--- src/rtl/svf_pkg.sv ---
// rtl/svf_pkg.sv - shared mode/state types and default code widths for the SVF bias controller
package svf_pkg;

  localparam int FC_W_DEF = 8;
  localparam int Q_W_DEF  = 6;

  typedef enum logic [1:0] {
    MODE_LP  = 2'b00,
    MODE_BP  = 2'b01,
    MODE_HP  = 2'b10,
    MODE_BYP = 2'b11
  } mode_e;

  typedef enum logic [1:0] {
    S_IDLE   = 2'd0,
    S_MUTE   = 2'd1,
    S_SWITCH = 2'd2,
    S_SETTLE = 2'd3
  } state_e;

endpackage

--- src/rtl/svf_slew.sv ---
// rtl/svf_slew.sv - 1-LSB-per-step up/down tracker driving a bias DAC code toward its target
module svf_slew #(
  parameter int           W       = 8,
  parameter logic [W-1:0] RST_VAL = '0
) (
  input  logic         clk,
  input  logic         rst_n,
  input  logic         step,
  input  logic [W-1:0] tgt,
  output logic [W-1:0] code
);

  // Single-LSB moves only, so the code can never overshoot or wrap.
  always_ff @(posedge clk or negedge rst_n) begin
    if (!rst_n) begin
      code <= RST_VAL;
    end else if (step) begin
      if (code < tgt) begin
        code <= code + 1'b1;
      end else if (code > tgt) begin
        code <= code - 1'b1;
      end
    end
  end

endmodule

--- src/rtl/svf_bias_ctrl.sv ---
// rtl/svf_bias_ctrl.sv - SID filter registers to slew-limited fc/Q bias codes plus click-free mode switching
module svf_bias_ctrl
  import svf_pkg::*;
#(
  parameter int FC_W         = FC_W_DEF,
  parameter int Q_W          = Q_W_DEF,
  parameter int Q_MIN        = 4,
  parameter int SLEW_DIV     = 2,
  parameter int MUTE_TICKS   = 16,
  parameter int SETTLE_TICKS = 32
) (
  input  logic            clk,
  input  logic            rst_n,
  input  logic            tick,
  input  logic [10:0]     fc_reg,
  input  logic [3:0]      res_reg,
  input  logic [1:0]      mode_reg,
  output logic [FC_W-1:0] fc_code,
  output logic [Q_W-1:0]  q_code,
  output logic [1:0]      sel,
  output logic            mute,
  output logic            busy
);

  localparam int DIV_W   = (SLEW_DIV > 1) ? $clog2(SLEW_DIV) : 1;
  localparam int CNT_MAX = (MUTE_TICKS > SETTLE_TICKS) ? MUTE_TICKS : SETTLE_TICKS;
  localparam int CNT_W   = $clog2(CNT_MAX + 1);
  localparam logic [DIV_W-1:0] DIV_LAST = DIV_W'(SLEW_DIV - 1);

  logic [FC_W-1:0]  fc_tgt;
  logic [Q_W-1:0]   q_raw;
  logic [Q_W-1:0]   q_tgt;
  logic [DIV_W-1:0] div;
  logic             step;
  state_e           state;
  logic [CNT_W-1:0] cnt;
  logic             cnt_done;

  assign fc_tgt = fc_reg[10 -: FC_W];

  if (FC_W < 11) begin : g_fc_trunc
    logic unused_fc_lsbs;
    assign unused_fc_lsbs = ^fc_reg[10-FC_W:0];
  end

  // Inverted resonance repeated MSB-first: more resonance means less damping current.
  always_comb begin
    q_raw = '0;
    for (int i = 0; i < Q_W; i++) begin
      q_raw[Q_W-1-i] = ~res_reg[3 - (i % 4)];
    end
    q_tgt = (q_raw < Q_W'(Q_MIN)) ? Q_W'(Q_MIN) : q_raw;
  end

  always_ff @(posedge clk or negedge rst_n) begin
    if (!rst_n) begin
      div <= '0;
    end else if (tick) begin
      div <= (div == DIV_LAST) ? '0 : div + 1'b1;
    end
  end

  assign step = tick && (div == DIV_LAST);

  svf_slew #(.W(FC_W), .RST_VAL('0)) u_fc_slew (
    .clk   (clk),
    .rst_n (rst_n),
    .step  (step),
    .tgt   (fc_tgt),
    .code  (fc_code)
  );

  svf_slew #(.W(Q_W), .RST_VAL({Q_W{1'b1}})) u_q_slew (
    .clk   (clk),
    .rst_n (rst_n),
    .step  (step),
    .tgt   (q_tgt),
    .code  (q_code)
  );

  assign cnt_done = tick && (cnt == CNT_W'(1));

  // Power-on goes straight to SETTLE so the analog core stabilises before unmute.
  always_ff @(posedge clk or negedge rst_n) begin
    if (!rst_n) begin
      state <= S_SETTLE;
      cnt   <= CNT_W'(SETTLE_TICKS);
      sel   <= MODE_LP;
      mute  <= 1'b1;
    end else begin
      case (state)
        S_IDLE: begin
          if (mode_reg != sel) begin
            state <= S_MUTE;
            cnt   <= CNT_W'(MUTE_TICKS);
            mute  <= 1'b1;
          end
        end
        S_MUTE: begin
          if (cnt_done) begin
            state <= S_SWITCH;
          end else if (tick) begin
            cnt <= cnt - 1'b1;
          end
        end
        S_SWITCH: begin
          sel   <= mode_reg;
          state <= S_SETTLE;
          cnt   <= CNT_W'(SETTLE_TICKS);
        end
        S_SETTLE: begin
          if (cnt_done) begin
            if (mode_reg != sel) begin
              state <= S_SWITCH;
            end else begin
              state <= S_IDLE;
              mute  <= 1'b0;
            end
          end else if (tick) begin
            cnt <= cnt - 1'b1;
          end
        end
        default: state <= S_IDLE;
      endcase
    end
  end

  assign busy = (state != S_IDLE);

endmodule
--- config.mk ---
export PLATFORM = ihp-sg13g2
export DESIGN_NAME = svf_bias_ctrl
export DESIGN_NICKNAME = d
export VERILOG_FILES = /design/src/rtl/svf_pkg.sv /design/src/rtl/svf_slew.sv /design/src/rtl/svf_bias_ctrl.sv
export SDC_FILE = /design/constraint.sdc
export NUM_CORES = 1
export LEC_CHECK = 0
export CAP_MARGIN = 15
export CORE_UTILIZATION = 50
export CTS_BUF_LIST = sg13g2_buf_16
export CTS_CLUSTER_DIAMETER = 50
export DETAILED_ROUTE_END_ITERATION = 7
export DONT_BUFFER_PORTS = 1
export PLACE_DENSITY = 0.77
export SLEW_MARGIN = 15
export SYNTH_ARGS = -nofsm -noshare
export SYNTH_HDL_FRONTEND = slang
export SYNTH_HIERARCHICAL = 1
export SYNTH_SLANG_ARGS = --single-unit
--- constraint.sdc ---
create_clock -name clk -period 1.2 [get_ports clk]
set_input_delay 0 -clock clk [delete_from_list [all_inputs] [get_ports clk]]
set_output_delay 0 -clock clk [all_outputs]
set_load 0.02 [all_outputs]
==> impl_metrics.csv, run 1 <==
group,metric,value,unit
outcome,outcome,"finished with violations",
outcome,violations,"setup timing",
cells_and_area,final_cell_mix,"buf_1 (42), inv_1 (25), xnor2_1 (23), dfrbpq_1 (20), nand2_1 (17)",
place,port_buffers,0,
critical_path,end_kind,"flop",
cells_and_area,syn2layout_area_growth,18.8,%
die,dieHeight,118,um
sta,hold_viol_final,0,
critical_path,critPathRequiredTime,1.20,ns
flow_run,drv_cap,0,
critical_path,critical_path.max_fanout,4,
routing,via_count,1769,
die,initial_core_util,52.7,%
grt,grt_antenna_before_repair,0,
cells_and_area,drive_gt1_share,15.4,%
critical_path,reg2reg_to,"u_fc_slew/code[6]",
synthesis,netlist_area,3450,um2
routing,metal2_length,3360,um
sta,worst_slack,-0.0620,ns
die,dieArea,13900,um2
clock_tree,cts_tree,"built",
synthesis,syn_area_per_cell,15.2,um2
min_path,worstHoldPathType,"in2reg",
routing,wl,6510,um
sta,timing.fmax,792,MHz
grt,grt_pass1_vias,1763,
cells_and_area,n_antenna_cell,0,
critical_path,path_common_cell,"a221oi_1",
clock_tree,cts_buffers,5,
sta,grt_setup_unrepaired,"true",
die,nWellTaps,0,
sta,slew_violations,0,
clock_tree,clk_pin_slew,0.02,ns
critical_path,reg2reg_depth,7,
routing,drt_iter0_drc,71,
routing,ant_nets,0,
grt,track_usage,6.51,%
critical_path,path_cells,"nand2b_2 -> a221oi_1 -> a221oi_1 -> buf_1 -> or4_2 -> o21ai_1 -> xnor2_1",
cells_and_area,final_common_cell,"buf_1",
die,num_rows,21,
grt,grt_util_metal2,16.1,%
power,p_leak,179,nW
synthesis,yosysUniqueCellTypes,37,
synthesis,yosysWarnings,5,
critical_path,crit_path_top_delay_cell,"or4_2",
routing,first_pass_iters,4,
critical_path,worstPathArrival,1.26,ns
cells_and_area,fill_cells,342,
min_path,hold_path_depth,1,
critical_path,crit_type,"reg2reg",
sta,fin_skew,0.000332,ns
routing,wl_per_cell,22.8,um
clock_tree,cts.sinks,26,
grt,grt_use_metal3,10.6,%
power,total_power,4.65,mW
cells_and_area,nets,304,
routing,wl_metal3,2980,um
grt,grt_max_degree,27,
critical_path,cp_slowest_stage_delay,0.23,ns
routing,drc,0,
grt,top_usage_layer,"Metal2",
sta,timing.setup.tns,-0.249,ns
place,hpwl,4730,um
sta,worst_pin_slew,0.245,ns
grt,grt.overflow.total,0,
sta,setup_viol,6,
die,io_pins,38,
min_path,min_from,"mode_reg[0]",
critical_path,reg2reg_from,"u_fc_slew/code[2]",
synthesis,synth_seq_cells,26,
synthesis,synth_nets,247,
die,fp.dieW,118,um
sta,max-slew-margin-rel,90.2,%
critical_path,startpoint_type,"flop",
grt,grt_pass1_wl,10500,um
sta,drv_fanout,0,
power,peakVddDrop,8.85,mV
sta,timing.final.crit_period,1.26,ns
clock_tree,clock_latency,0.13,ns
clock_tree,cts_root_buf,"buf_16",
cells_and_area,multi_input_area,1980,um2
sta,finalCritPeriodShare,105,%
critical_path,critPathLaunch,"u_fc_slew/code[2]",
power,power_density,1130,nW/um2
clock_tree,htree_levels,2,
min_path,whs_endpoint,"sel[0]",
clock_tree,cts_buffer_depth,2,
routing,wl_metal4,163,um
critical_path,reg2reg_slack,-0.06,ns
place,routabilityCongestion,0.510,
die,coreArea,6550,um2
routing,via_per_inst,6.21,
cells_and_area,final-seq-area,1280,um2
grt,metal4_usage,0,%
synthesis,netlist_instances,227,
synthesis,synth_seq_area_share,36.9,%
==> critical path, delay by kind of cell, from the launching register on <==
family	cells	cell delay, ns
AND/OR/NAND/NOR	2	0.29
AO/OA/AOI/OAI	3	0.41
flip-flops	1	0.20
buffers and inverters	1	0.10
XOR/XNOR	1	0.13
==> sequential cells by signal, summed over array words and instances (netlist names) <==
| signal | cells |
|---|---|
| cnt | 6 |
| div | 1 |
| mute | 1 |
| sel | 2 |
| state | 2 |
| u_fc_slew/code | 8 |
| u_q_slew/code | 6 |
==> metal layers <==
metal   share of wire (%)  vias to the layer above
Metal5                  0                        -
Metal4                2.5                        0
Metal3                 46                       35
Metal1                  -                      932
Metal2                 52                      802
==> cell type report <==
cell class | count | share of cell area [%]
repair buffers | 56 | 11.4
multi-input cells | 172 | 48.2
clock buffers | 5 | 5.53
clock inverters | 3 | 0.398
flip-flops and latches | 26 | 31.3
inverters | 23 | 3.10
==> Yosys cell counts <==
library cell	count	share of area, %
dfrbpq_1	26	37
xnor2_1	23	9.7
inv_1	22	3.5
nand2_1	18	3.8
a21oi_1	15	3.9
nand3_1	12	3.2
o21ai_1	12	3.2
nor2_1	10	2.1
a22oi_1	8	2.5
mux2_1	8	4.2
nand4_1	7	2.2
xor2_1	6	2.5
a21o_1	5	1.8
a221oi_1	5	2.1
nor2b_1	5	1.3
and2_1	4	1.1
and3_1	4	1.5
nand2b_1	4	1.1
buf_8	3	2.0
nor3_2	3	1.4
and4_1	2	0.84
buf_1	2	0.42
nand2b_2	2	0.84
nand3b_1	2	0.74
nor4_1	2	0.63
or2_1	2	0.53
or2_2	2	0.63
or3_2	2	0.84
or4_1	2	0.84
or4_2	2	0.95
a21oi_2	1	0.42
buf_4	1	0.42
inv_2	1	0.21
mux2_2	1	0.58
nor2_2	1	0.32
nor3_1	1	0.26
nor4_2	1	0.63
==> worst max-delay path by stage <==
stage | endpoint | cells past startpoint
2_1_floorplan | u_fc_slew/code[4] | 7
3_3_place_gp | u_fc_slew/code[6] | 6
3_5_place_dp | u_fc_slew/code[6] | 6
4_1_cts | u_fc_slew/code[6] | 7
5_1_grt | u_fc_slew/code[1] | 9
6_report | u_fc_slew/code[6] | 7
==> power breakdown <==
part	switching, mW	internal, mW
registers	0.276	1.70
clock network	0.259	0.614
logic	0.991	0.806
==> what timing repair did <==
item,4_1_cts,5_1_grt
resized for setup,3,11
hold endpoints to repair,27,0
hold buffers,2,0
setup buffers,6,6
pin swaps,4,12
endpoints found under the setup margin,7,12
gates cloned,0,0
==> kinds of logic (layout without fill, tap and decap cells) <==
group	count (synthesis)	count (layout)	share of synthesized area, %
buf+inv	29	87	6.57
simple gates	88	88	25.6
xor+xnor	29	29	12.2
compound gates	46	46	14.0
flops	26	26	36.9
mux	9	9	4.78
==> metrics by stage <==
step	utilization (%)	instances	cell area [um2]	setup WS [ns]	hold WS, ns
final	62.6	285	4100	-0.0620	0.00779
after global routing	62.6	285	4100	-0.124	0.0106
after CTS	60.8	275	3990	-0.0523	0.00690
after detailed placement	55.8	260	3660	-0.100	0.0833
after global placement	55.8	260	3660	-0.0791	0.0799
after floorplan	-	227	3470	-0.0577	0.0732
Note: power is estimated with default switching activity, not from simulation.
==> run 2: changes to the inputs <==
--- a/config.mk
+++ b/config.mk
@@ -11,7 +11,7 @@
 export CTS_CLUSTER_DIAMETER = 50
 export DETAILED_ROUTE_END_ITERATION = 7
 export DONT_BUFFER_PORTS = 1
-export PLACE_DENSITY = 0.77
+export PLACE_DENSITY = 0.74
 export SLEW_MARGIN = 15
 export SYNTH_ARGS = -nofsm -noshare
 export SYNTH_HDL_FRONTEND = slang
==> constraint.sdc (replaced) <==
create_clock -name clk -period 1.3 [get_ports clk]
set_input_delay 0 -clock clk [delete_from_list [all_inputs] [get_ports clk]]
set_output_delay 0 -clock clk [all_outputs]
set_load 0.02 [all_outputs]
==> run 2 against run 1 <==
The flow now finishes without violations. Clock power fell by 9.2%. Worst hold slack improved by 0.0051 ns. Setup slack improved by 0.11 ns. Critical endpoint unchanged. Largest power group unchanged.
==> impl_metrics.csv, run 2 (same netlist as run 1, synthesis figures left out) <==
group,metric,value,unit
outcome,outcome,"complete, no violations",
cells_and_area,drive_gt1_share,13.4,%
critical_path,crit_path_top_delay_cell,"or4_2",
grt,grt.overflow.total,0,
critical_path,worst-path-buf-inv,1,
routing,drc,0,
power,peakVddDrop,14.1,mV
die,coreArea,6550,um2
min_path,worstHoldPathType,"in2reg",
grt,track_usage,6.48,%
cells_and_area,reg_top3,"u_fc_slew/code x8, cnt x6, u_q_slew/code x6",
cells_and_area,n_antenna_cell,0,
cells_and_area,regMostFlops,"u_fc_slew/code",
sta,hold_viol_final,0,
sta,finalCritPeriodShare,96.5,%
grt,grt_util_metal2,16.7,%
sta,worst_pin_slew,0.238,ns
critical_path,worstPathArrival,1.26,ns
cells_and_area,finish.utilization,62.5,%
critical_path,critPathTopFamily,"simple AND/OR/NAND/NOR gates",
cells_and_area,fin_cells,283,
critical_path,end_kind,"flop",
critical_path,path_common_cell,"o21ai_1",
die,fp.dieW,118,um
grt,metal4_usage,0,%
clock_tree,htree_levels,2,
critical_path,critPathRequiredTime,1.31,ns
grt,grt_use_metal3,10.1,%
die,dieHeight,118,um
cells_and_area,fill_cells,349,
sta,max-slew-margin-rel,90.5,%
routing,via_count,1740,
sta,timing.final.crit_period,1.25,ns
die,initial_core_util,52.7,%
clock_tree,cts_root_buf,"buf_16",
place,hpwl,4650,um
sta,fin_skew,0.00212,ns
power,total_power,4.30,mW
cells_and_area,design_area,4100,um2
sta,timing.setup.tns,0,ns
flow_run,drv_cap,0,
sta,whs,0.0129,ns
grt,top_usage_layer,"Metal2",
routing,via_per_inst,6.15,
clock_tree,cts_buffers,5,
clock_tree,clock_latency,0.14,ns
cells_and_area,largest_reg_flops,8,
sta,timing.fmax,798,MHz
sta,grt_setup_unrepaired,"true",
critical_path,critical_path.max_fanout,6,
cells_and_area,syn2layout_area_growth,18.7,%
clock_tree,cts_tree,"built",
cells_and_area,final_common_cell,"buf_1",
cells_and_area,nets,303,
cells_and_area,final_cell_mix,"buf_1 (43), inv_1 (24), xnor2_1 (23), dfrbpq_1 (22), nand2_1 (17)",
clock_tree,cts_buffer_depth,2,
place,routabilityCongestion,0.510,
critical_path,crit_type,"reg2reg",
routing,wl_per_cell,22.5,um
place,place_area,3660,um2
place,port_buffers,0,
power,power_density,1050,nW/um2
routing,ant_nets,0,
sta,slew_violations,0,
grt,grt_pass1_wl,10400,um
die,nWellTaps,0,
critical_path,cp_slowest_stage_delay,0.25,ns
routing,first_pass_iters,4,
die,io_pins,38,
routing,wl,6360,um
die,num_rows,21,
sta,setup_viol,0,
power,p_leak,177,nW
die,dieArea,13900,um2
sta,worst_slack,0.0461,ns
clock_tree,clk_pin_slew,0.02,ns
place,place_ws,-0.0200,ns
grt,grt_max_degree,27,
place,place_inst,263,
sta,drv_fanout,0,
critical_path,startpoint_type,"flop",
grt,grt_antenna_before_repair,0,
grt,grt_pass1_vias,1771,
routing,drt_iter0_drc,99,
clock_tree,cts.sinks,26,
critical_path,path_cells,"buf_2 -> or3_2 -> nor4_2 -> o21ai_1 -> or4_2 -> o21ai_1 -> xnor2_1",
## run 2: cell types whose count changed in the layout (fill, tap and decap cells not counted), sizes merged
| cell | delta |
|---|---|
| buf | -2 |
| dlygate4sd3 | +1 |
| inv | -1 |
## run 2: layout make-up
| type | count | area [um2] | area share (%) |
|---|---|---|---|
| Multi-Input combinational cell | 172 | 1970 | 48.2 |
| Clock inverter | 2 | 10.9 | 0.266 |
| Clock buffer | 5 | 227 | 5.54 |
| Sequential cell | 26 | 1280 | 31.3 |
| Timing Repair Buffer | 55 | 477 | 11.6 |
| Inverter | 23 | 127 | 3.10 |
## run 2: path summary, 6_finish.rpt
kind,from,end,slack [ns],cells past startpoint
hold reg to reg,div,div,0.28,1
min in group asynchronous,rst_n,u_q_slew/code[3],0.51,2
max in group asynchronous,rst_n,u_fc_slew/code[1],0.48,3
setup / recovery,u_fc_slew/code[2],u_fc_slew/code[6],0.05,7
hold / removal,mode_reg[1],sel[1],0.01,1
setup reg to reg,u_fc_slew/code[2],u_fc_slew/code[6],0.05,7
## run 2: per-layer routing
metal   wire, um  share of wire (%)  vias to the layer above
Metal5         0                  0                        -
Metal4       116                1.8                        0
Metal3      2720                 43                       29
Metal2      3520                 55                      782
Metal1         -                  -                      929
## run 2: timing repair
action | CTS | global route
setup buffers | 0 | 7
endpoints found under the setup margin | 1 | 11
hold buffers | 3 | 0
hold endpoints to repair | 28 | 0
pin swaps | 0 | 13
resized for setup | 2 | 11
## run 2: power breakdown
part / switching, mW / internal (mW)
combinational: 0.917 / 0.783
clock: 0.229 / 0.565
sequential: 0.246 / 1.56
total: 1.39 / 2.91
==> run 3: changes to the inputs <==
--- a/config.mk
+++ b/config.mk
@@ -11,7 +11,8 @@
 export CTS_CLUSTER_DIAMETER = 50
 export DETAILED_ROUTE_END_ITERATION = 7
 export DONT_BUFFER_PORTS = 1
-export PLACE_DENSITY = 0.74
+export GPL_TIMING_DRIVEN = 0
+export PLACE_DENSITY = 0.71
 export SLEW_MARGIN = 15
 export SYNTH_ARGS = -nofsm -noshare
 export SYNTH_HDL_FRONTEND = slang
==> run 3 against run 2 <==
Critical path depth up 4. Combinational power about the same. Sequential share of layout area shrank 0.51 points. The run now ends with setup timing unresolved. Critical path type unchanged.
==> impl_metrics.csv, run 3 (same netlist as run 1, synthesis figures left out) <==
group,metric,value,unit
outcome,outcome,"finished with violations",
outcome,violations,"setup timing",
routing,wl_metal4,315,um
cells_and_area,nets,294,
clock_tree,cts_root_buf,"buf_16",
place,place_area,3500,um2
routing,wl,6480,um
sta,setup_viol,8,
power,power_density,1070,nW/um2
critical_path,critical_path.max_fanout,4,
cells_and_area,reg_top3,"u_fc_slew/code x8, cnt x6, u_q_slew/code x6",
clock_tree,clock_latency,0.13,ns
routing,metal2_length,3490,um
grt,grt.overflow.total,0,
sta,timing.final.crit_period,1.43,ns
grt,track_usage,6.15,%
place,place_inst,234,
sta,worst_pin_slew,0.269,ns
critical_path,reg2reg_depth,11,
critical_path,end_kind,"flop",
place,port_buffers,0,
critical_path,critPathLaunch,"u_fc_slew/code[1]",
routing,drc,0,
critical_path,cp_slowest_stage_delay,0.22,ns
clock_tree,cts.sinks,26,
critical_path,reg2reg_to,"u_fc_slew/code[1]",
sta,hold_viol_final,0,
critical_path,critPathTopFamily,"buffers and inverters",
critical_path,reg2reg_from,"u_fc_slew/code[1]",
grt,grt_pass1_vias,1662,
die,io_pins,38,
die,coreArea,6550,um2
clock_tree,htree_levels,2,
routing,wl_per_cell,23.6,um
grt,grt_antenna_before_repair,0,
die,initial_core_util,52.7,%
die,nWellTaps,0,
cells_and_area,drive_gt1_share,16.4,%
sta,max-slew-margin-rel,89.3,%
die,dieArea,13900,um2
min_path,worstHoldPathType,"in2reg",
critical_path,worstPathArrival,1.44,ns
critical_path,crit_end,"u_fc_slew/code[1]",
power,peakVddDrop,8.18,mV
sta,whs,0.0135,ns
power,p_leak,176,nW
die,num_rows,21,
critical_path,critPathRequiredTime,1.32,ns
routing,via_per_inst,6.42,
power,total_power,4.45,mW
critical_path,reg2reg_slack,-0.13,ns
critical_path,cp.depth,11,
critical_path,crit_type,"reg2reg",
cells_and_area,design_area,4170,um2
clock_tree,cts_buffers,5,
critical_path,crit_path_top_delay_cell,"dfrbpq_2",
critical_path,startpoint_type,"flop",
cells_and_area,final_common_cell,"buf_1",
critical_path,worst-path-buf-inv,5,
grt,grt_pass1_wl,9890,um
place,routabilityCongestion,0.499,
critical_path,path_cells,"buf_8 -> buf_16 -> nor2b_1 -> a221oi_1 -> a221oi_1 -> buf_2 -> buf_2 -> buf_1 -> or3_2 -> a21o_1 -> xnor2_1",
sta,fin_skew,0.00161,ns
flow_run,drv_cap,0,
sta,slew_violations,0,
routing,drt_iter0_drc,86,
cells_and_area,syn2layout_area_growth,20.8,%
clock_tree,cts_tree,"built",
routing,ant_nets,0,
sta,grt_setup_unrepaired,"true",
sta,finalCritPeriodShare,110,%
cells_and_area,n_antenna_cell,0,
routing,via_count,1759,
routing,first_pass_iters,4,
place,hpwl,4240,um
die,fp.dieW,118,um
sta,timing.fmax,701,MHz
min_path,hold_path_depth,1,
grt,grt_max_degree,27,
cells_and_area,final_cell_mix,"buf_1 (27), inv_1 (24), xnor2_1 (23), dfrbpq_1 (21), nand2_1 (17)",
sta,drv_fanout,0,
cells_and_area,largest_reg_flops,8,
clock_tree,cts_buffer_depth,2,
cells_and_area,regMostFlops,"u_fc_slew/code",
sta,worst_slack,-0.127,ns
cells_and_area,fin_cells,274,
clock_tree,clk_pin_slew,0.02,ns
routing,wl_metal3,2670,um
die,dieHeight,118,um
-- run 3: cell count changes in the layout (fill, tap and decap cells not counted), sizes merged --
cell  previous run  this run
buf             57        48
-- run 3: timing repair --
| item | CTS | global route |
|---|---|---|
| setup buffers | 10 | 16 |
| hold endpoints to repair | 28 | 0 |
| hold buffers | 3 | 0 |
| setup endpoints to repair | 8 | 10 |
| pin swaps | 9 | 17 |
| gates resized for setup | 16 | 10 |
-- run 3: report_power, final --
group | internal, mW | switching [mW]
Combinational | 0.892 | 0.840
Clock | 0.565 | 0.230
Sequential | 1.57 | 0.360
Total | 3.02 | 1.43
-- run 3: per-layer routing --
layer	global-route usage [%]	vias to the layer above	share of wire (%)
Metal4	0	0	4.9
Metal3	9.23	54	41
Metal2	16.3	796	54
Metal1	-	909	-
Metal5	0	-	0
-- run 3: area by class of cell --
cell class	count	area, um2
multi-input combinational	172	1970
sequential	26	1280
fill	345	2380
clock buffer	5	227
buffer	6	109
timing repair buffer	40	432
clock inverter	2	10.9
inverter	23	138
-- run 3: how the worst min path moves through the flow --
stage | end | startpoint
after floorplan | div | tick
after global placement | div | tick
after detailed placement | div | tick
after CTS | sel[1] | mode_reg[1]
after global routing | sel[1] | mode_reg[1]
final | sel[1] | mode_reg[1]
-- run 3: through the flow --
stage / utilization (%) / setup TNS, ns / setup WS, ns
final: 63.6 / -0.825 / -0.127
after CTS: 60.7 / -0.816 / -0.156
after floorplan: - / 0 / 0.0000147
after global routing: 63.6 / -1.45 / -0.213
after detailed placement: 53.5 / -2.44 / -0.399
after global placement: 52.7 / -1.19 / -0.221
